Note: the PDK is modified. The flow below ran on ASAP7 with modified .lib files, in which the cells' delays, pin capacitances and power were randomly rescaled. The results are therefore not those of the original ASAP7. The other PDK files (.lef, .gds, wire RC) are unchanged.

<file path="src/rtl/ctrl_pkg.sv">
// Shared definitions for the pipeline hazard / memory-wait control slice.
package ctrl_pkg;

  typedef logic [1:0] state_t;

  localparam state_t ST_IDLE = 2'd0;
  localparam state_t ST_WAIT = 2'd1;
  localparam state_t ST_ERR  = 2'd2;

  localparam int STALL_CNT_W = 16;

endpackage

</file>
<file path="src/rtl/mem_wait_fsm.sv">
// Sequences multi-cycle data-memory accesses over a req/ready handshake and
// decodes the whole-pipeline stall; a timeout parks the FSM in ERR until reset.
module mem_wait_fsm
  import ctrl_pkg::*;
#(
  parameter int MEM_TIMEOUT = 64
) (
  input  logic clk,
  input  logic rst,
  input  logic mem_r_en,
  input  logic mem_w_en,
  input  logic sram_ready,
  output logic stall_all,
  output logic sram_req,
  output logic sram_we,
  output logic mem_err
);

  localparam int CW = $clog2(MEM_TIMEOUT);
  localparam logic [CW-1:0] WCNT_LAST = CW'(MEM_TIMEOUT - 1);

  state_t        state;
  state_t        state_nxt;
  logic [CW-1:0] wcnt;
  logic [CW-1:0] wcnt_nxt;
  logic          we_nxt;
  logic          stall;

  // Next-state, wait counter and stall decode
  always_comb begin
    state_nxt = state;
    wcnt_nxt  = wcnt;
    we_nxt    = sram_we;
    stall     = 1'b0;
    case (state)
      ST_IDLE: begin
        if (mem_r_en || mem_w_en) begin
          stall     = 1'b1;
          state_nxt = ST_WAIT;
          wcnt_nxt  = '0;
          we_nxt    = mem_w_en;
        end else begin
          we_nxt    = 1'b0;
        end
      end
      ST_WAIT: begin
        // ready releases the stall in the same cycle so the pipeline advances once
        if (sram_ready) begin
          state_nxt = ST_IDLE;
          we_nxt    = 1'b0;
        end else begin
          stall    = 1'b1;
          wcnt_nxt = wcnt + CW'(1);
          if (wcnt == WCNT_LAST) begin
            state_nxt = ST_ERR;
            we_nxt    = 1'b0;
          end else begin
            state_nxt = ST_WAIT;
          end
        end
      end
      ST_ERR: begin
        stall     = 1'b1;
        state_nxt = ST_ERR;
        we_nxt    = 1'b0;
      end
      default: begin
        state_nxt = ST_IDLE;
        we_nxt    = 1'b0;
      end
    endcase
  end

  assign stall_all = stall & ~rst;

  // State and registered handshake/error decodes
  always_ff @(posedge clk or posedge rst) begin
    if (rst) begin
      state    <= ST_IDLE;
      wcnt     <= '0;
      sram_req <= 1'b0;
      sram_we  <= 1'b0;
      mem_err  <= 1'b0;
    end else begin
      state    <= state_nxt;
      wcnt     <= wcnt_nxt;
      sram_req <= (state_nxt == ST_WAIT);
      sram_we  <= we_nxt;
      mem_err  <= (state_nxt == ST_ERR);
    end
  end

endmodule

</file>
<file path="src/rtl/pipe_hazard_ctrl.sv">
// Five-stage pipeline control: RAW hazard detection, branch flush, memory-wait
// stall and a saturating stall-cycle counter.
module pipe_hazard_ctrl
  import ctrl_pkg::*;
#(
  parameter int FWD_EN      = 0,
  parameter int MEM_TIMEOUT = 64
) (
  input  logic                   clk,
  input  logic                   rst,
  input  logic [3:0]             id_src1,
  input  logic [3:0]             id_src2,
  input  logic                   id_src1_vld,
  input  logic                   id_src2_vld,
  input  logic                   ex_wb_en,
  input  logic                   ex_mem_r_en,
  input  logic [3:0]             ex_dest,
  input  logic                   mem_wb_en,
  input  logic [3:0]             mem_dest,
  input  logic                   mem_r_en,
  input  logic                   mem_w_en,
  input  logic                   branch_taken,
  input  logic                   sram_ready,
  output logic                   freeze_pc,
  output logic                   freeze_if_id,
  output logic                   flush_if_id,
  output logic                   bubble_id_ex,
  output logic                   stall_all,
  output logic                   sram_req,
  output logic                   sram_we,
  output logic                   mem_err,
  output logic [STALL_CNT_W-1:0] stall_cnt
);

  logic ex_match;
  logic mem_match;
  logic haz;

  // WB-stage writes are not compared: the register file writes on the opposite edge
  assign ex_match  = (id_src1_vld & (id_src1 == ex_dest)) | (id_src2_vld & (id_src2 == ex_dest));
  assign mem_match = (id_src1_vld & (id_src1 == mem_dest)) | (id_src2_vld & (id_src2 == mem_dest));
  assign haz = (FWD_EN != 0) ? (ex_wb_en & ex_mem_r_en & ex_match)
                             : ((ex_wb_en & ex_match) | (mem_wb_en & mem_match));

  mem_wait_fsm #(
    .MEM_TIMEOUT (MEM_TIMEOUT)
  ) u_mem_wait_fsm (
    .clk        (clk),
    .rst        (rst),
    .mem_r_en   (mem_r_en),
    .mem_w_en   (mem_w_en),
    .sram_ready (sram_ready),
    .stall_all  (stall_all),
    .sram_req   (sram_req),
    .sram_we    (sram_we),
    .mem_err    (mem_err)
  );

  // Priority: memory stall, then branch flush, then hazard freeze
  always_comb begin
    freeze_pc    = 1'b0;
    freeze_if_id = 1'b0;
    flush_if_id  = 1'b0;
    bubble_id_ex = 1'b0;
    if (rst || stall_all) begin
      freeze_pc = 1'b0;
    end else if (branch_taken) begin
      flush_if_id  = 1'b1;
      bubble_id_ex = 1'b1;
    end else if (haz) begin
      freeze_pc    = 1'b1;
      freeze_if_id = 1'b1;
      bubble_id_ex = 1'b1;
    end else begin
      bubble_id_ex = 1'b0;
    end
  end

  // Saturating count of stalled/frozen cycles
  always_ff @(posedge clk or posedge rst) begin
    if (rst) begin
      stall_cnt <= '0;
    end else if ((stall_all || freeze_pc) && (stall_cnt != {STALL_CNT_W{1'b1}})) begin
      stall_cnt <= stall_cnt + STALL_CNT_W'(1);
    end else begin
      stall_cnt <= stall_cnt;
    end
  end

endmodule
</file>
<file path="config.mk">
export PLATFORM = asap7
export DESIGN_NAME = pipe_hazard_ctrl
export DESIGN_NICKNAME = d
export VERILOG_FILES = /design/src/rtl/ctrl_pkg.sv /design/src/rtl/mem_wait_fsm.sv /design/src/rtl/pipe_hazard_ctrl.sv
export SDC_FILE = /design/constraint.sdc
export NUM_CORES = 1
export LEC_CHECK = 0
export BUFFER_PORTS_ARGS = -buffer_cell BUFx2_ASAP7_75t_R
export CAP_MARGIN = 20
export CORE_MARGIN = 1
export CORE_UTILIZATION = 48
export CORNER = TC
export CTS_CLUSTER_DIAMETER = 15
export DETAILED_ROUTE_END_ITERATION = 12
export PLACE_DENSITY = 0.77
export SLEW_MARGIN = 0
export SYNTH_ARGS = -nofsm -noshare
export SYNTH_HDL_FRONTEND = slang
export SYNTH_SLANG_ARGS = --single-unit
export TC_NLDM_LIB_FILES = /design/modified/asap7sc7p5t_AO_RVT_TT_nldm_211120.lib /design/modified/asap7sc7p5t_INVBUF_RVT_TT_nldm_220122.lib /design/modified/asap7sc7p5t_OA_RVT_TT_nldm_211120.lib /design/modified/asap7sc7p5t_SIMPLE_RVT_TT_nldm_211120.lib /design/modified/asap7sc7p5t_SEQ_RVT_TT_nldm_220123.lib
</file>
<file path="constraint.sdc">
# times in ps, capacitances in fF
create_clock -name clk -period 200 [get_ports clk]
set_input_delay 10 -clock clk [delete_from_list [all_inputs] [get_ports clk]]
set_output_delay 10 -clock clk [all_outputs]
set_load 5 [all_outputs]
</file>
<file path="asap7_excerpts/config.mk">
# Some lines of asap7/config.mk
# A value set with ?= is a default, which the design's own settings replace.
export DONT_USE_CELLS          = *x1p*_ASAP7* *xp*_ASAP7*
export DONT_USE_CELLS          += SDF* ICG*
export PLACE_DENSITY ?= 0.60
export MIN_ROUTING_LAYER       ?= M2
export MIN_CLK_ROUTING_LAYER   ?= M4
export MAX_ROUTING_LAYER       ?= M7
</file>
<file path="asap7_excerpts/tech.lef">
# Some lines of asap7/lef/asap7_tech_1x_201209.lef
LAYER M2
  TYPE ROUTING ;
  DIRECTION HORIZONTAL ;
  WIDTH 0.018 ;
  PITCH 0.045 0.036 ;
END M2
LAYER M3
  TYPE ROUTING ;
  DIRECTION VERTICAL ;
  PITCH 0.036 ;
  WIDTH 0.018 ;
END M3
LAYER M4
  TYPE ROUTING ;
  DIRECTION HORIZONTAL ;
  PITCH 0.048 ;
  WIDTH 0.024 ;
END M4
LAYER M5
  TYPE ROUTING ;
  DIRECTION VERTICAL ;
  PITCH 0.048 ;
  WIDTH 0.024 ;
END M5
LAYER M6
  TYPE ROUTING ;
  DIRECTION HORIZONTAL ;
  PITCH 0.064 ;
  WIDTH 0.032 ;
END M6
LAYER M7
  TYPE ROUTING ;
  DIRECTION VERTICAL ;
  PITCH 0.064 ;
  WIDTH 0.032 ;
  TYPE ROUTING ;
  DIRECTION VERTICAL ;
END M7
# Some lines of asap7/lef/asap7sc7p5t_28_R_1x_220121a.lef
SITE asap7sc7p5t
  CLASS CORE ;
  SIZE 0.054 BY 0.270 ;
END asap7sc7p5t
</file>
<file path="asap7_excerpts/setRC.tcl">
# Some lines of asap7/setRC.tcl
# kohm/um and fF/um, for estimates until the routed wires are extracted.
set_layer_rc -layer M2 -resistance 4.62311E-02 -capacitance 1.84542E-01
set_layer_rc -layer M3 -resistance 3.63251E-02 -capacitance 1.53955E-01
set_layer_rc -layer M4 -resistance 2.03083E-02 -capacitance 1.89434E-01
set_layer_rc -layer M5 -resistance 1.93005E-02 -capacitance 1.71593E-01
set_layer_rc -layer M6 -resistance 1.18619E-02 -capacitance 1.76146E-01
set_layer_rc -layer M7 -resistance 1.25311E-02 -capacitance 1.47030E-01
set_wire_rc -signal -resistance 3.23151E-02 -capacitance 1.73323E-01
set_wire_rc -clock -resistance 5.13971E-02 -capacitance 1.44549E-01
</file>
<file path="asap7_excerpts/modified/cells.lib">
/* modified .lib: these are not the original PDK's values */
/* Excerpt of the modified library that the flow read. It holds, for a selection of cell families,
   the type with the most instances after synthesis of the first run. Some cells of the worst setup
   path after synthesis of the first run are included. Delay tables are given for some arcs of that
   path, cut to the rows and columns near its slews and loads. Where several tables fit an arc's
   edges, the slowest sets its delay; tables that set no delay on this path are left out. Further
   tables are examples, with their first few index points only. Units and nominal conditions, the
   same in each file, are given once. Other cells, attributes and tables are omitted. */
/* /design/modified/asap7sc7p5t_AO_RVT_TT_nldm_211120.lib (modified) */
library (asap7sc7p5t_AO_RVT_TT_nldm_211120) {
  delay_model : table_lookup;
  capacitive_load_unit (1,ff);
  leakage_power_unit : "1pW";
  time_unit : "1ps";
  voltage_unit : "1V";
  nom_voltage : 0.7;
  lu_table_template (delay_template_7x7_x1) {
    variable_1 : input_net_transition;
    variable_2 : total_output_net_capacitance;
  }
  cell (AO21x1_ASAP7_75t_R) {
    area : 0.08748;
    leakage_power () {
      value : 61.8798;
    }
    pin (Y) {
      direction : output;
      function : "(A1 * A2) + (B)";
      max_capacitance : 46.08;
      timing () {
        related_pin : "A1";
        timing_sense : positive_unate;
        timing_type : combinational;
        cell_rise (delay_template_7x7_x1) {
          index_1 ("5, 10, 20");
          index_2 ("0.72, 1.44, 2.88");
          values ( \
            "9.92881, 11.8776, 15.4187", \
            "10.5886, 12.5364, 16.0743", \
            "11.8004, 13.7503, 17.2954" \
          );
        }
      }
    }
    pin (A1) {
      direction : input;
      capacitance : 0.428139;
      rise_capacitance : 0.428139;
      fall_capacitance : 0.421559;
    }
    pin (A2) {
      direction : input;
      capacitance : 0.438915;
      rise_capacitance : 0.438915;
      fall_capacitance : 0.4386;
    }
    pin (B) {
      direction : input;
      capacitance : 0.439467;
      rise_capacitance : 0.434673;
      fall_capacitance : 0.439467;
    }
  }
}
/* /design/modified/asap7sc7p5t_INVBUF_RVT_TT_nldm_220122.lib (modified) */
library (asap7sc7p5t_INVBUF_RVT_TT_nldm_211120) {
  lu_table_template (delay_template_7x7_x1) {
    variable_1 : input_net_transition;
    variable_2 : total_output_net_capacitance;
  }
  cell (BUFx3_ASAP7_75t_R) {
    area : 0.08748;
    leakage_power () {
      value : 141.199;
    }
    pin (Y) {
      direction : output;
      function : "A";
      max_capacitance : 92.16;
    }
    pin (A) {
      direction : input;
      capacitance : 0.497376;
      rise_capacitance : 0.497376;
      fall_capacitance : 0.497357;
    }
  }
  cell (BUFx6f_ASAP7_75t_R) {
    area : 0.1458;
    pin (Y) {
      direction : output;
      function : "A";
      max_capacitance : 184.32;
      timing () {
        related_pin : "A";
        timing_sense : positive_unate;
        timing_type : combinational;
        cell_rise (delay_template_7x7_x1) {
          index_1 ("10, 20");
          index_2 ("5.76, 11.52, 23.04");
          values ( \
            "14.8808, 18.245, 24.5229", \
            "17.4844, 20.8347, 27.107" \
          );
        }
      }
    }
    pin (A) {
      direction : input;
      capacitance : 0.950267;
      rise_capacitance : 0.949335;
      fall_capacitance : 0.950267;
    }
  }
  cell (INVx1_ASAP7_75t_R) {
    area : 0.04374;
    leakage_power () {
      value : 33.7648;
    }
    pin (Y) {
      direction : output;
      function : "!A";
      max_capacitance : 46.08;
      timing () {
        related_pin : "A";
        timing_sense : negative_unate;
        timing_type : combinational;
        cell_rise (delay_template_7x7_x1) {
          index_1 ("5, 10, 20");
          index_2 ("0.72, 1.44, 2.88");
          values ( \
            "5.80201, 8.26665, 13.0834", \
            "7.30746, 9.75736, 14.5428", \
            "9.73829, 12.8256, 17.7783" \
          );
        }
      }
    }
    pin (A) {
      direction : input;
      capacitance : 0.570334;
      rise_capacitance : 0.570334;
      fall_capacitance : 0.570075;
    }
  }
}
/* /design/modified/asap7sc7p5t_OA_RVT_TT_nldm_211120.lib (modified) */
library (asap7sc7p5t_OA_RVT_TT_nldm_211120) {
  lu_table_template (delay_template_7x7_x1) {
    variable_1 : input_net_transition;
    variable_2 : total_output_net_capacitance;
  }
  cell (OA31x2_ASAP7_75t_R) {
    area : 0.2187;
    pin (Y) {
      direction : output;
      function : "(A1 * B1) + (A2 * B1) + (A3 * B1)";
      max_capacitance : 92.16;
      timing () {
        related_pin : "A3";
        timing_sense : positive_unate;
        timing_type : combinational;
        cell_rise (delay_template_7x7_x1) {
          index_1 ("10, 20");
          index_2 ("1.44, 2.88");
          values ( \
            "16.6433, 19.1137", \
            "18.5195, 20.9655" \
          );
        }
      }
    }
    pin (A1) {
      direction : input;
      capacitance : 0.740675;
      rise_capacitance : 0.727073;
      fall_capacitance : 0.740675;
    }
    pin (A2) {
      direction : input;
      capacitance : 0.744506;
      rise_capacitance : 0.732267;
      fall_capacitance : 0.744506;
    }
    pin (A3) {
      direction : input;
      capacitance : 0.893458;
      rise_capacitance : 0.893458;
      fall_capacitance : 0.892223;
    }
    pin (B1) {
      direction : input;
      capacitance : 0.421512;
      rise_capacitance : 0.421512;
      fall_capacitance : 0.415001;
    }
  }
  cell (OAI21x1_ASAP7_75t_R) {
    area : 0.11664;
    leakage_power () {
      value : 89.6544;
    }
    pin (Y) {
      direction : output;
      function : "(!A1 * !A2) + (!B)";
      max_capacitance : 46.08;
    }
    pin (A1) {
      direction : input;
      capacitance : 0.934416;
      rise_capacitance : 0.934416;
      fall_capacitance : 0.921522;
    }
    pin (A2) {
      direction : input;
      capacitance : 0.800097;
      rise_capacitance : 0.800097;
      fall_capacitance : 0.800034;
    }
    pin (B) {
      direction : input;
      capacitance : 1.05058;
      rise_capacitance : 1.04878;
      fall_capacitance : 1.05058;
    }
  }
}
/* /design/modified/asap7sc7p5t_SIMPLE_RVT_TT_nldm_211120.lib (modified) */
library (asap7sc7p5t_SIMPLE_RVT_TT_nldm_211120) {
  lu_table_template (delay_template_7x7_x1) {
    variable_1 : input_net_transition;
    variable_2 : total_output_net_capacitance;
  }
  power_lut_template (power_template_7x7_x1) {
    variable_1 : input_transition_time;
    variable_2 : total_output_net_capacitance;
  }
  cell (AND2x2_ASAP7_75t_R) {
    area : 0.08748;
    leakage_power () {
      value : 100.357;
    }
    pin (Y) {
      direction : output;
      function : "(A * B)";
      max_capacitance : 92.16;
      timing () {
        related_pin : "A";
        timing_sense : positive_unate;
        timing_type : combinational;
        cell_rise (delay_template_7x7_x1) {
          index_1 ("5, 10");
          index_2 ("1.44, 2.88");
          values ( \
            "10.5957, 12.5495", \
            "11.2561, 13.2041" \
          );
        }
      }
      internal_power () {
        related_pin : "B";
        rise_power (power_template_7x7_x1) {
          index_1 ("5, 10, 20");
          index_2 ("1.44, 2.88");
          values ( \
            "0.150583, 0.157401", \
            "0.147675, 0.154417", \
            "0.142436, 0.146349" \
          );
        }
      }
    }
    pin (A) {
      direction : input;
      capacitance : 0.396327;
      rise_capacitance : 0.396327;
      fall_capacitance : 0.385484;
    }
    pin (B) {
      direction : input;
      capacitance : 0.431584;
      rise_capacitance : 0.43134;
      fall_capacitance : 0.431584;
    }
  }
  cell (NAND2x1_ASAP7_75t_R) {
    area : 0.08748;
    leakage_power () {
      value : 68.4266;
    }
    pin (Y) {
      direction : output;
      function : "(!A) + (!B)";
      max_capacitance : 46.08;
      timing () {
        related_pin : "A";
        timing_sense : negative_unate;
        timing_type : combinational;
        cell_rise (delay_template_7x7_x1) {
          index_1 ("5, 10");
          index_2 ("0.72, 1.44, 2.88");
          values ( \
            "5.29232, 6.80406, 9.75263", \
            "6.16717, 7.72854, 10.6673" \
          );
        }
      }
    }
    pin (A) {
      direction : input;
      capacitance : 1.00999;
      rise_capacitance : 1.00999;
      fall_capacitance : 0.97305;
    }
    pin (B) {
      direction : input;
      capacitance : 1.01014;
      rise_capacitance : 1.00862;
      fall_capacitance : 1.01014;
    }
  }
  cell (NOR2x1_ASAP7_75t_R) {
    area : 0.08748;
    leakage_power () {
      value : 68.9328;
    }
    pin (Y) {
      direction : output;
      function : "(!A * !B)";
      max_capacitance : 46.08;
      timing () {
        related_pin : "B";
        timing_sense : negative_unate;
        timing_type : combinational;
        cell_rise (delay_template_7x7_x1) {
          index_1 ("10, 20");
          index_2 ("0.72, 1.44");
          values ( \
            "8.83924, 11.5838", \
            "11.1729, 14.4009" \
          );
        }
      }
    }
    pin (A) {
      direction : input;
      capacitance : 0.89121;
      rise_capacitance : 0.857731;
      fall_capacitance : 0.89121;
    }
    pin (B) {
      direction : input;
      capacitance : 0.90529;
      rise_capacitance : 0.90529;
      fall_capacitance : 0.903092;
    }
  }
  cell (OR3x1_ASAP7_75t_R) {
    area : 0.08748;
    leakage_power () {
      value : 59.2719;
    }
    pin (Y) {
      direction : output;
      function : "(A) + (B) + (C)";
      max_capacitance : 46.08;
    }
    pin (A) {
      direction : input;
      capacitance : 0.544188;
      rise_capacitance : 0.544188;
      fall_capacitance : 0.542259;
    }
    pin (B) {
      direction : input;
      capacitance : 0.508817;
      rise_capacitance : 0.498404;
      fall_capacitance : 0.508817;
    }
    pin (C) {
      direction : input;
      capacitance : 0.50908;
      rise_capacitance : 0.497695;
      fall_capacitance : 0.50908;
    }
  }
  cell (OR5x1_ASAP7_75t_R) {
    area : 0.11664;
    pin (Y) {
      direction : output;
      function : "(A) + (B) + (C) + (D) + (E)";
      max_capacitance : 46.08;
      timing () {
        related_pin : "D";
        timing_sense : positive_unate;
        timing_type : combinational;
        cell_fall (delay_template_7x7_x1) {
          index_1 ("5, 10, 20, 40");
          index_2 ("1.44, 2.88");
          values ( \
            "26.5742, 30.5075", \
            "27.1996, 31.1167", \
            "28.2812, 32.2118", \
            "30.205, 34.124" \
          );
        }
      }
    }
    pin (A) {
      direction : input;
      capacitance : 0.475328;
      rise_capacitance : 0.475328;
      fall_capacitance : 0.474073;
    }
    pin (B) {
      direction : input;
      capacitance : 0.432094;
      rise_capacitance : 0.421504;
      fall_capacitance : 0.432094;
    }
    pin (C) {
      direction : input;
      capacitance : 0.430566;
      rise_capacitance : 0.419672;
      fall_capacitance : 0.430566;
    }
    pin (D) {
      direction : input;
      capacitance : 0.431145;
      rise_capacitance : 0.420478;
      fall_capacitance : 0.431145;
    }
    pin (E) {
      direction : input;
      capacitance : 0.465468;
      rise_capacitance : 0.454028;
      fall_capacitance : 0.465468;
    }
  }
  cell (TIEHIx1_ASAP7_75t_R) {
    area : 0.04374;
    leakage_power () {
      value : 0.622551;
    }
    pin (H) {
      direction : output;
      function : "1";
    }
  }
  cell (XNOR2x1_ASAP7_75t_R) {
    area : 0.17496;
    pin (Y) {
      direction : output;
      function : "(A * B) + (!A * !B)";
      max_capacitance : 46.08;
      timing () {
        related_pin : "B";
        timing_sense : positive_unate;
        timing_type : combinational;
        when : "A";
        cell_rise (delay_template_7x7_x1) {
          index_1 ("10, 20");
          index_2 ("0.72, 1.44");
          values ( \
            "16.4088, 18.0712", \
            "18.263, 19.886" \
          );
        }
      }
    }
    pin (A) {
      direction : input;
      capacitance : 1.3828;
      rise_capacitance : 1.35259;
      fall_capacitance : 1.3828;
    }
    pin (B) {
      direction : input;
      capacitance : 1.37988;
      rise_capacitance : 1.36995;
      fall_capacitance : 1.37988;
    }
  }
  cell (XNOR2x2_ASAP7_75t_R) {
    area : 0.16038;
    leakage_power () {
      value : 113.538;
    }
    pin (Y) {
      direction : output;
      function : "(A * B) + (!A * !B)";
      max_capacitance : 92.16;
      internal_power () {
        related_pin : "B";
        when : "!A";
        rise_power (power_template_7x7_x1) {
          index_1 ("5, 10, 20");
          index_2 ("1.44, 2.88");
          values ( \
            "0.484794, 0.492554", \
            "0.480875, 0.488313", \
            "0.475103, 0.482541" \
          );
        }
      }
    }
    pin (A) {
      direction : input;
      capacitance : 0.885116;
      rise_capacitance : 0.881238;
      fall_capacitance : 0.885116;
    }
    pin (B) {
      direction : input;
      capacitance : 0.855717;
      rise_capacitance : 0.855717;
      fall_capacitance : 0.760551;
    }
  }
}
/* /design/modified/asap7sc7p5t_SEQ_RVT_TT_nldm_220123.lib (modified) */
library (asap7sc7p5t_SEQ_RVT_TT_nldm_220123) {
  lu_table_template (delay_template_7x7) {
    variable_1 : input_net_transition;
    variable_2 : total_output_net_capacitance;
  }
  power_lut_template (passive_power_template_7x1) {
    variable_1 : input_transition_time;
  }
  cell (DFFASRHQNx1_ASAP7_75t_R) {
    area : 0.37908;
    leakage_power () {
      value : 245.272;
    }
    pin (QN) {
      direction : output;
      function : "IQN";
      max_capacitance : 46.08;
      timing () {
        related_pin : "CLK";
        timing_sense : non_unate;
        timing_type : rising_edge;
        cell_fall (delay_template_7x7) {
          index_1 ("5, 10, 20");
          index_2 ("2.88, 5.76, 11.52");
          values ( \
            "54.445, 65.3227, 82.8306", \
            "55.8458, 66.7233, 84.2351", \
            "58.568, 69.4475, 86.9608" \
          );
        }
      }
    }
    pin (CLK) {
      direction : input;
      capacitance : 0.402722;
      rise_capacitance : 0.402722;
      fall_capacitance : 0.401154;
      internal_power () {
        when : "(!D * !RESETN * !SETN * !QN)";
        rise_power (passive_power_template_7x1) {
          index_1 ("5, 10");
          values ( \
            "0.216281, 0.213927" \
          );
        }
      }
    }
    pin (D) {
      direction : input;
      capacitance : 0.488661;
      rise_capacitance : 0.488661;
      fall_capacitance : 0.486117;
    }
    pin (RESETN) {
      direction : input;
      capacitance : 0.643617;
      rise_capacitance : 0.643617;
      fall_capacitance : 0.641472;
    }
    pin (SETN) {
      direction : input;
      capacitance : 0.939122;
      rise_capacitance : 0.937199;
      fall_capacitance : 0.939122;
    }
    ff (IQN,IQNN) {
      clear : "!SETN";
      clocked_on : "CLK";
      next_state : "!D";
      preset : "!RESETN";
    }
  }
}
</file>
Results with the modified .lib:
# Word-level counts from Yosys, hierarchy flattened

Index checks and enable logic that the tools add are counted.

Add/sub/neg operators: 2
Reductions and logical operators: 7
Mux-type cells: 21
Equality and inequality tests: 13
Bitwise gates (word level): 11

Operator list:

| operator              | number |
|---|---|
| $add 16x1->16 const B | 1 |
| $eq 4x4->1            | 4 |
| $ne 16x16->1 const B  | 1 |
| $mux 1                | 12 |
| $mux 6                | 2 |
| $pmux 6 s2            | 1 |
| $and 1x1->1           | 7 |
| $add 6x1->6 const B   | 1 |
| $eq 6x6->1 const B    | 1 |
| $mux 2                | 3 |
| $pmux 2 s3            | 1 |
| $eq 2x1->1 const B    | 2 |
| $eq 2x2->1 const B    | 2 |
| $logic_or 1x1->1      | 3 |
| $ne 3x2->1 const B    | 1 |
| $or 1x1->1            | 3 |
| $pmux 1 s3            | 1 |
| $reduce_and 3->1      | 1 |
| $logic_not 2->1       | 1 |
| $ne 2x1->1 const B    | 1 |
| $ne 2x2->1 const B    | 1 |
| $pmux 1 s2            | 1 |
| $reduce_bool 2->1     | 1 |
| $logic_and 1x1->1     | 1 |
| $not 1->1             | 1 |

Output and inout bits: 24
Bits in registers: 27

# Logic depth before layout (Yosys ltp)

Gate-level depths: netlist of the first run.

Word-level depth: 10
Mapped depth: 10

# Modules after synthesis

Synthesis of the first run repeated with hierarchy kept, for this count alone.

Cells, all modules: 158
Area, all modules: 23.343 um^2

By module, submodules not included:

| module           | times used | cells each | area each (um^2) |
|---|---|---|---|
| pipe_hazard_ctrl | 1          | 115        | 16.650 |
| mem_wait_fsm     | 1          | 43         | 6.692 |

# Least setup slack after synthesis of the first run

No wires, ideal clock.

Kind: flip-flop to flip-flop
Start point: reg stall_cnt[1]
End point: reg stall_cnt[6]
Path buffers: 1
Data arrival time: 208.1 ps
Slack: -28.2 ps
Data required time: 179.9 ps
Stages on the path, launching flop included: 9
Setup time: 20.1 ps
Path through: DFFASRHQNx1 OR5x1 OR5x1 OR3x1 NOR2x1 OA31x2 BUFx6f OR3x1 XNOR2x1

Word-level cells in the longest chain between the ends: 2
Elaborated cells between the ends (all ways): 3
Classes of those cells: 1 x add/sub; 1 x eq/ne; 1 x reduce/logical

Ends and longest elaborated chain:

| item                                                                  | line                   | source |
|---|---|---|
| from (decl)                                                           | pipe_hazard_ctrl.sv:32 | `output logic [STALL_CNT_W-1:0] stall_cnt` |
| from (signal assigned)                                                | pipe_hazard_ctrl.sv:84 | `stall_cnt <= stall_cnt + STALL_CNT_W'(1);` |
| from (signal assigned)                                                | pipe_hazard_ctrl.sv:86 | `stall_cnt <= stall_cnt;` |
| parallel branches: the longest is 2 deep, another holds $add 16x1->16 | --                     |  |

Parallel ways; which one is timed is not known.
A chain may end at the register's enable or synchronous reset.

# Worst setup path after layout of the first run

Start point: reg stall_cnt[4]
End point: reg stall_cnt[9]

The elaborated chain is that of the path after synthesis.

# Use of the excerpt's cells after synthesis of the first run

Instances and area:

| cell type        | number | area of all instances (um^2) |
|---|---|---|
| DFFASRHQNx1      | 25     | 9.477 |
| INVx1            | 23     | 1.006 |
| XNOR2x2          | 19     | 3.047 |
| AND2x2           | 12     | 1.050 |
| OR3x1            | 9      | 0.787 |
| XNOR2x1          | 8      | 1.400 |
| AO21x1           | 8      | 0.700 |
| OAI21x1          | 7      | 0.816 |
| NAND2x1          | 6      | 0.525 |
| NOR2x1           | 6      | 0.525 |
| OR5x1            | 4      | 0.467 |
| BUFx3            | 3      | 0.262 |
| OA31x2           | 1      | 0.219 |
| BUFx6f           | 1      | 0.146 |
| TIEHIx1          | 1      | 0.044 |
| other types (13) | 39     | 3.878 |
| all cells        | 172    | 24.349 |

# Worst setup path after synthesis of the first run, arc by arc

No wires, ideal clock.

Kind: flip-flop to flip-flop
Launch clock arrival: 0.0 ps

Arcs:

| cell type   | arc     | edge in and out | slew at the input (ps) | fanout | load capacitance (fF) | arc delay (ps) | output arrival (ps) |
|---|---|---|---|---|---|---|---|
| DFFASRHQNx1 | CLK->QN | rise->fall      | 0.0                    | 6      | 3.50                  | 55.4           | 55.4 |
| OR5x1       | B->Y    | fall->fall      | 34.1                   | 5      | 2.89                  | 31.5           | 86.9 |
| OR5x1       | D->Y    | fall->fall      | 17.1                   | 3      | 1.97                  | 29.4           | 116.3 |
| OR3x1       | C->Y    | fall->fall      | 13.7                   | 3      | 2.27                  | 19.9           | 136.2 |
| NOR2x1      | B->Y    | fall->rise      | 12.1                   | 1      | 0.89                  | 10.0           | 146.2 |
| OA31x2      | A3->Y   | rise->rise      | 14.2                   | 4      | 2.42                  | 19.1           | 165.3 |
| BUFx6f      | A->Y    | rise->rise      | 11.2                   | 10     | 6.32                  | 15.5           | 180.9 |
| OR3x1       | C->Y    | rise->rise      | 10.7                   | 2      | 1.80                  | 11.3           | 192.1 |
| XNOR2x1     | B->Y    | rise->rise      | 10.5                   | 1      | 0.49                  | 16.0           | 208.1 |

Data arrival time: 208.1 ps
Data required time: 179.9 ps
Slack: -28.2 ps

Results with the modified .lib:
==> results of run 1 <==
## layer usage
metal | global-route usage | vias up | wire length (um)
M1 | - | 746 | -
M2 | 0.1460 | 999 | 171
M3 | 0.1424 | 107 | 232
M4 | 0.02969 | 24 | 44
M5 | 0.02152 | 0 | 18
M6 | 0 | 0 | 0
M7 | 0 | - | 0
## area by class of cell
| type | instances | area share |
|---|---|---|
| sequential | 25 | 0.2783 |
| tie | 25 | 0.03211 |
| multi-input combinational | 117 | 0.4011 |
| tap | 52 | 0.04452 |
| clock inverter | 1 | 0.002568 |
| inverter | 24 | 0.03125 |
| timing repair buffer | 83 | 0.2038 |
| clock buffer | 3 | 0.006421 |
## sequential cells by signal, summed over array words and instances (netlist names)
name and count:
stall_cnt 16, u_mem_wait_fsm.wcnt 6, u_mem_wait_fsm.mem_err 1, u_mem_wait_fsm.sram_req 1, u_mem_wait_fsm.sram_we 1
## cells in the final DEF, fill, tap and decap left out, types with 9 or more instances in the layout
cell,instances
XNOR2x2_ASAP7_75t_R,19
BUFx2_ASAP7_75t_R,55
AND2x2_ASAP7_75t_R,10
DFFASRHQNx1_ASAP7_75t_R,25
TIEHIx1_ASAP7_75t_R,25
BUFx3_ASAP7_75t_R,27
INVx1_ASAP7_75t_R,23
AND3x1_ASAP7_75t_R,9
OR3x1_ASAP7_75t_R,9
## worst max path at each step
| stage | startpoint | to | slack [ps] | depth (start not counted) |
|---|---|---|---|---|
| after floorplan | stall_cnt[1] | stall_cnt[6] | -28 | 8 |
| after global placement | stall_cnt[4] | stall_cnt[4] | -7 | 7 |
| after detailed placement | stall_cnt[4] | stall_cnt[4] | -11 | 7 |
| after CTS | stall_cnt[4] | stall_cnt[9] | -7 | 7 |
| after global routing | stall_cnt[4] | stall_cnt[9] | -15 | 7 |
| final | stall_cnt[4] | stall_cnt[9] | -8 | 7 |
## kinds of logic (layout without fill, tap and decap cells)
family / after synthesis / after routing / synth area share
simple gates: 59 / 59 / 0.2246
other cells: 1 / 25 / 0.001796
buf+inv: 30 / 111 / 0.06647
xor+xnor: 27 / 27 / 0.1826
flops: 25 / 25 / 0.3892
compound gates: 30 / 31 / 0.1353
## report_power, final
part           internal (mW)  switching [mW]
logic                  0.118           0.139
registers              0.130          0.0229
clock network         0.0139          0.0452
total                  0.262           0.208
## timing repair
action,CTS,global route
cloned,1,0
hold endpoints to repair,9,0
setup endpoints to repair,16,18
setup buffers,5,2
pin swaps,11,3
hold buffers,7,0
resized for setup,9,8
## synth_stat cells (all sizes together)
master | number | area share
XNOR2 | 27 | 0.18
BUF | 6 | 0.023
AO21 | 8 | 0.029
OR3 | 9 | 0.032
AND4 | 1 | 0.0042
OR5 | 4 | 0.019
NAND3 | 1 | 0.0066
DFFASRHQN | 25 | 0.39
AOI21 | 3 | 0.014
NOR2 | 6 | 0.022
OA211 | 2 | 0.0096
OR4 | 5 | 0.021
OA31 | 1 | 0.0090
INV | 24 | 0.044
OR2 | 5 | 0.018
TIEHI | 1 | 0.0018
NAND2 | 6 | 0.022
AND5 | 1 | 0.0048
AO32 | 1 | 0.0048
OAI22 | 1 | 0.0060
AND3 | 9 | 0.032
AND2 | 12 | 0.043
OA21 | 7 | 0.029
OAI21 | 7 | 0.034
## worst register-to-register path: stages, from the launching register on
cell	delay (ps)
DFFASRHQNx1_ASAP7_75t_R	52
OR5x1_ASAP7_75t_R	28
OR5x1_ASAP7_75t_R	28
OR3x1_ASAP7_75t_R	21
NOR2x2_ASAP7_75t_R	13
OA31x2_ASAP7_75t_R	23
OR2x2_ASAP7_75t_R	13
XNOR2x1_ASAP7_75t_R	16
==> flow_metrics.env, run 1 <==
export IMPL_outcome="finished, violations left"
export IMPL_violated_checks="negative setup slack"
export IMPL_timing_critical_path_slowest_cell_delay_ps=52
export IMPL_clock_latency_ps=39
export IMPL_pin_count_of_the_biggest_net_entering_global_routing=22
export IMPL_dieArea_um2=83.21
export IMPL_dpl_cell_area_um2=31.68
export IMPL_worstPathRequired_ps=226
export IMPL_floorplan_initialDensity=0.4903
export IMPL_dieHeight_um=9.122
export IMPL_ys_types=28
export IMPL_num_fill_cells=275
export IMPL_drt_pass1_iterations=2
export IMPL_drt_initial_drc_count=22
export IMPL_timing_critical_path_mode_cell="OR5x1_ASAP7_75t_R"
export IMPL_setup_repair_after_global_routing_missed_its_margin="true"
export IMPL_ff_latch_area_um2=9.477
export IMPL_crit_path_end_kind="flip-flop"
export IMPL_part_of_the_yosys_area_used_for_sequential_elements=0.3892
export IMPL_regToRegSetupSlack_ps=-8
export IMPL_slew_violations=0
export IMPL_ys_seq_elements=25
export IMPL_shortest_clock_period_the_worst_path_allows_after_layout_ps=208.4
export IMPL_cell_at_the_root_of_the_clock_tree="BUFx2_ASAP7_75t_R"
export IMPL_numCtsBuffers=3
export IMPL_synthesized_instance_count=172
export IMPL_detail_route_wl_per_cell_um=1.415
export IMPL_drtAntennaViolNets=0
export IMPL_antenna_cells=0
export IMPL_placed_cells=311
export IMPL_routed_wirelength_um=467
export IMPL_floorplan_rows=26
export IMPL_critPathTopFamily="simple AND/OR/NAND/NOR gates"
export IMPL_floorplan_die_width_um=9.122
export IMPL_combined_area_of_the_multi_input_logic_cells_um2=13.66
export IMPL_ios=51
export IMPL_place_detailed_hpwl_um=369.7
export IMPL_path_max_fanout=7
export IMPL_netlist_area_um2=24.35
export IMPL_rr_endpoint="stall_cnt[9]"
export IMPL_drv_cap=0
export IMPL_crit_path_cell_trace="OR5x1 > OR5x1 > OR3x1 > NOR2x2 > OA31x2 > OR2x2 > XNOR2x1"
export IMPL_placement_setup_worst_slack_ps=-10.80
export IMPL_post_layout_nonfiller_instances=330
export IMPL_holdPathStages=4
export IMPL_cp_arrival_ps=234
export IMPL_cpMaxStageDelayCell="DFFASRHQNx1_ASAP7_75t_R"
export IMPL_worst_hold_path_endpoint="u_mem_wait_fsm.sram_we"
export IMPL_drc_errors=0
export IMPL_timing_setup_tns_ps=-66.97
export IMPL_clock_input_transition_at_the_sequential_cells_of_the_worst_setup_and_hold_paths_ps=35
export IMPL_hold_path_class="input port to flip-flop"
export IMPL_power_static_leakage_nw=19.01
export IMPL_critPathBufInv=0
export IMPL_post_route_total_power_mw=0.4693
export IMPL_floorplan_core_area_um2=49.66
export IMPL_grt_pass1_vias=1886
export IMPL_num_nets_final=306
export IMPL_min_delay_start="mem_w_en"
export IMPL_max_slew_worst_pin_slew_ps=47.44
export IMPL_crit_type="flip-flop to flip-flop"
export IMPL_r2r_worst_path_cells=7
export IMPL_grt_pass1_wl_um=772
export IMPL_cts_max_path_buffers=2
export IMPL_route_vias_total=1876
export IMPL_synthToLayoutAreaGrowth_pct=39.88
export IMPL_cts_htree_levels=1
export IMPL_setup_viol=13
export IMPL_detail_route_vias_per_cell=5.685
export IMPL_clock_tree_from_tritoncts="built"
export IMPL_power_per_cell_area_nw_per_um2=13780
export IMPL_layout_core_utilization=0.6858
export IMPL_slew_headroom=0.8517
export IMPL_post_syn_area_per_cell_um2=0.1416
export IMPL_yosys_warnings=1
export IMPL_gp_congestion=0.5296
export IMPL_fin_crit_sh=1.042
export IMPL_buffer_ports_inserted=49
export IMPL_ir_drop_mv=3.824
export IMPL_gr_usage_all_layers=0.06969
export IMPL_timing_final_ws_setup_ps=-8.379
export IMPL_max_freq_mhz=4799
export IMPL_post_route_cells_drive_above_1_share=0.4928
export IMPL_fin_worst_hold_slack_ps=6.549
export IMPL_final_setup_skew_ps=3.409
export IMPL_clock_sink_count=25
export IMPL_final_hold_violation_count=0
export IMPL_finalInstanceArea_um2=34.06
export IMPL_grt_residual_overflow=0
export IMPL_timing_critical_path_from_type="flip-flop"
export IMPL_r2r_start="stall_cnt[4]"
Note: power is estimated with default switching activity, not from simulation.
==> run 2, diff against run 1 <==
- CELL_PAD_IN_SITES_DETAIL_PLACEMENT: unset -> 0
- CELL_PAD_IN_SITES_GLOBAL_PLACEMENT: unset -> 1
- CORE_UTILIZATION: 48 -> 38
- PLACE_DENSITY: 0.77 -> unset
- PLACE_DENSITY_LB_ADDON: unset -> 0.1
Results with the modified .lib:
==> flow_metrics.env, run 2 (synthesized netlist as in run 1, its figures left out) <==
export IMPL_worstPathRequired_ps=225
export IMPL_synthToLayoutAreaGrowth_pct=44.55
export IMPL_timing_critical_path_slowest_cell_delay_ps=62
export IMPL_cp_arrival_ps=235
export IMPL_grt_pass1_vias=1886
export IMPL_mostFrequentLayoutCells="BUFx2_ASAP7_75t_R, BUFx3_ASAP7_75t_R, DFFASRHQNx1_ASAP7_75t_R, TIEHIx1_ASAP7_75t_R, INVx1_ASAP7_75t_R"
export IMPL_drc_errors=0
export IMPL_final_setup_skew_ps=4.312
export IMPL_floorplan_die_width_um=10.00
export IMPL_power_per_cell_area_nw_per_um2=13670
export IMPL_setup_repair_after_global_routing_missed_its_margin="true"
export IMPL_rr_endpoint="stall_cnt[7]"
export IMPL_crit_type="flip-flop to flip-flop"
export IMPL_timing_final_ws_setup_ps=-9.251
export IMPL_switching_share=0.4347
export IMPL_crit_path_end_kind="flip-flop"
export IMPL_post_route_total_power_mw=0.4811
export IMPL_regToRegSetupSlack_ps=-9
export IMPL_r2r_worst_path_cells=8
export IMPL_most_flop_heavy_register="stall_cnt"
export IMPL_placed_cells=319
export IMPL_most_frequent_standard_cell_in_the_layout_excluding_fill_and_tap_cells="BUFx2_ASAP7_75t_R"
export IMPL_violated_checks="negative setup slack"
export IMPL_outcome="finished, violations left"
export IMPL_path_max_fanout=7
export IMPL_final_hold_violation_count=0
export IMPL_post_layout_nonfiller_instances=343
export IMPL_drtAntennaViolNets=0
export IMPL_floorplan_core_area_um2=62.15
export IMPL_p_int_mw=0.2719
export IMPL_floorplan_rows=29
export IMPL_drt_initial_drc_count=20
export IMPL_p_comb_frac=0.561
export IMPL_setup_worst_path_end="stall_cnt[7]"
export IMPL_cpMaxStageDelayCell="DFFASRHQNx1_ASAP7_75t_R"
export IMPL_buffer_ports_inserted=49
export IMPL_grt_pass1_wl_um=812
export IMPL_max_ffs_per_register=16
export IMPL_power_share_sequential=0.318
export IMPL_switching_component_of_the_power_mw=0.2092
export IMPL_floorplan_initialDensity=0.3917
export IMPL_pin_count_of_the_biggest_net_entering_global_routing=24
export IMPL_antenna_cells=0
export IMPL_grt_residual_overflow=0
export IMPL_slew_violations=0
export IMPL_num_nets_final=313
export IMPL_dieArea_um2=100.1
export IMPL_timing_setup_tns_ps=-90.89
export IMPL_max_freq_mhz=4779
export IMPL_gr_usage_all_layers=0.06253
export IMPL_power_static_leakage_nw=20.32
export IMPL_ios=51
export IMPL_max_slew_worst_pin_slew_ps=50.18
export IMPL_drt_pass1_iterations=2
export IMPL_place_detailed_hpwl_um=369.3
export IMPL_clock_tree_from_tritoncts="built"
export IMPL_cts_max_path_buffers=2
export IMPL_detail_route_wl_per_cell_um=1.391
export IMPL_power_clock_fraction=0.120
export IMPL_shortest_clock_period_the_worst_path_allows_after_layout_ps=209.3
export IMPL_detail_route_vias_per_cell=5.350
export IMPL_cts_htree_levels=1
export IMPL_clock_latency_ps=39
export IMPL_slew_headroom=0.8432
export IMPL_hold_path_class="input port to flip-flop"
export IMPL_crit_path_cell_trace="NOR2x1 > BUFx3 > OA21x2 > OA21x2 > OAI21x1 > OA31x2 > OR4x1 > XNOR2x2"
export IMPL_clock_input_transition_at_the_sequential_cells_of_the_worst_setup_and_hold_paths_ps=35
export IMPL_placement_setup_worst_slack_ps=-9.195
export IMPL_post_route_cells_drive_above_1_share=0.5088
export IMPL_timing_critical_path_mode_cell="OA21x2_ASAP7_75t_R"
export IMPL_routed_wirelength_um=477
export IMPL_ir_drop_mv=3.354
export IMPL_largestRegisters="stall_cnt: 16 flops, u_mem_wait_fsm.wcnt: 6 flops"
export IMPL_setup_viol=15
export IMPL_start_point_of_the_critical_path="u_mem_wait_fsm.sram_req"
export IMPL_route_vias_total=1835
export IMPL_cell_at_the_root_of_the_clock_tree="BUFx2_ASAP7_75t_R"
export IMPL_drv_cap=0
export IMPL_clock_sink_count=25
export IMPL_gp_congestion=0.5168
export IMPL_r2r_start="u_mem_wait_fsm.sram_req"
export IMPL_fin_crit_sh=1.046
export IMPL_timing_critical_path_from_type="flip-flop"
export IMPL_dieHeight_um=10.00
export IMPL_numCtsBuffers=3
[run 2: layout make-up]
type	instances	area [um2]
Clock inverter	1	0.08748
Multi-Input combinational cell	117	13.73
Timing Repair Buffer	90	7.829
Sequential cell	25	9.477
Tie cell	25	1.094
Clock buffer	3	0.2187
Inverter	24	1.064
Fill cell	387	26.96
Tap cell	58	1.691
[run 2: worst max-delay path: cells and delay by family (launching register included)]
family	cells	cell delay, ps
buffers and inverters	1	16
XOR/XNOR	1	22
flip-flops	1	62
AO/OA/AOI/OAI	4	57
AND/OR/NAND/NOR	2	38
[run 2: power by group through the flow]
stage	clock network, mW	logic (mW)	registers (mW)
5_1_grt	0.0642	0.285	0.155
3_5_place_dp	0	0.249	0.157
2_1_floorplan	0	0.170	0.163
6_report	0.0579	0.270	0.153
4_1_cts	0.0599	0.265	0.154
3_3_place_gp	0	0.248	0.156
[run 2: layer usage]
metal,global-route usage,wire length [um],part of all wire
M7,0,0,0
M6,0,0,0
M5,0.02314,20,0.042
M4,0.03246,49,0.10
M3,0.1210,220,0.46
M2,0.1293,188,0.39
[run 2: worst min-delay path by stage]
| stage | from | to | depth (start not counted) |
|---|---|---|---|
| floorplan | mem_w_en | u_mem_wait_fsm.sram_we | 2 |
| global placement | rst | u_mem_wait_fsm.sram_req | 2 |
| detailed placement | rst | u_mem_wait_fsm.sram_req | 2 |
| CTS | sram_ready | u_mem_wait_fsm.wcnt[5] | 5 |
| global route | mem_r_en | u_mem_wait_fsm.sram_req | 4 |
| finish | sram_ready | u_mem_wait_fsm.wcnt[5] | 5 |
[run 2: stage by stage]
step / utilization / hold WS, ps / instance area, um2
finish: 0.5663 / 6.559 / 35.20
global route: 0.5663 / 4.340 / 35.20
CTS: 0.5557 / 5.556 / 34.54
detailed placement: 0.5154 / 16.38 / 32.03
global placement: 0.5154 / 16.24 / 32.03
floorplan: - / 26.27 / 25.40
[run 2: repair_timing]
item | 4_1_cts | 5_1_grt
gates resized for setup | 23 | 2
setup endpoints to repair | 19 | 19
setup buffers | 6 | 6
endpoints found under the hold margin | 7 | 0
pin swaps | 10 | 12
cloned | 1 | 0
hold buffers | 7 | 0
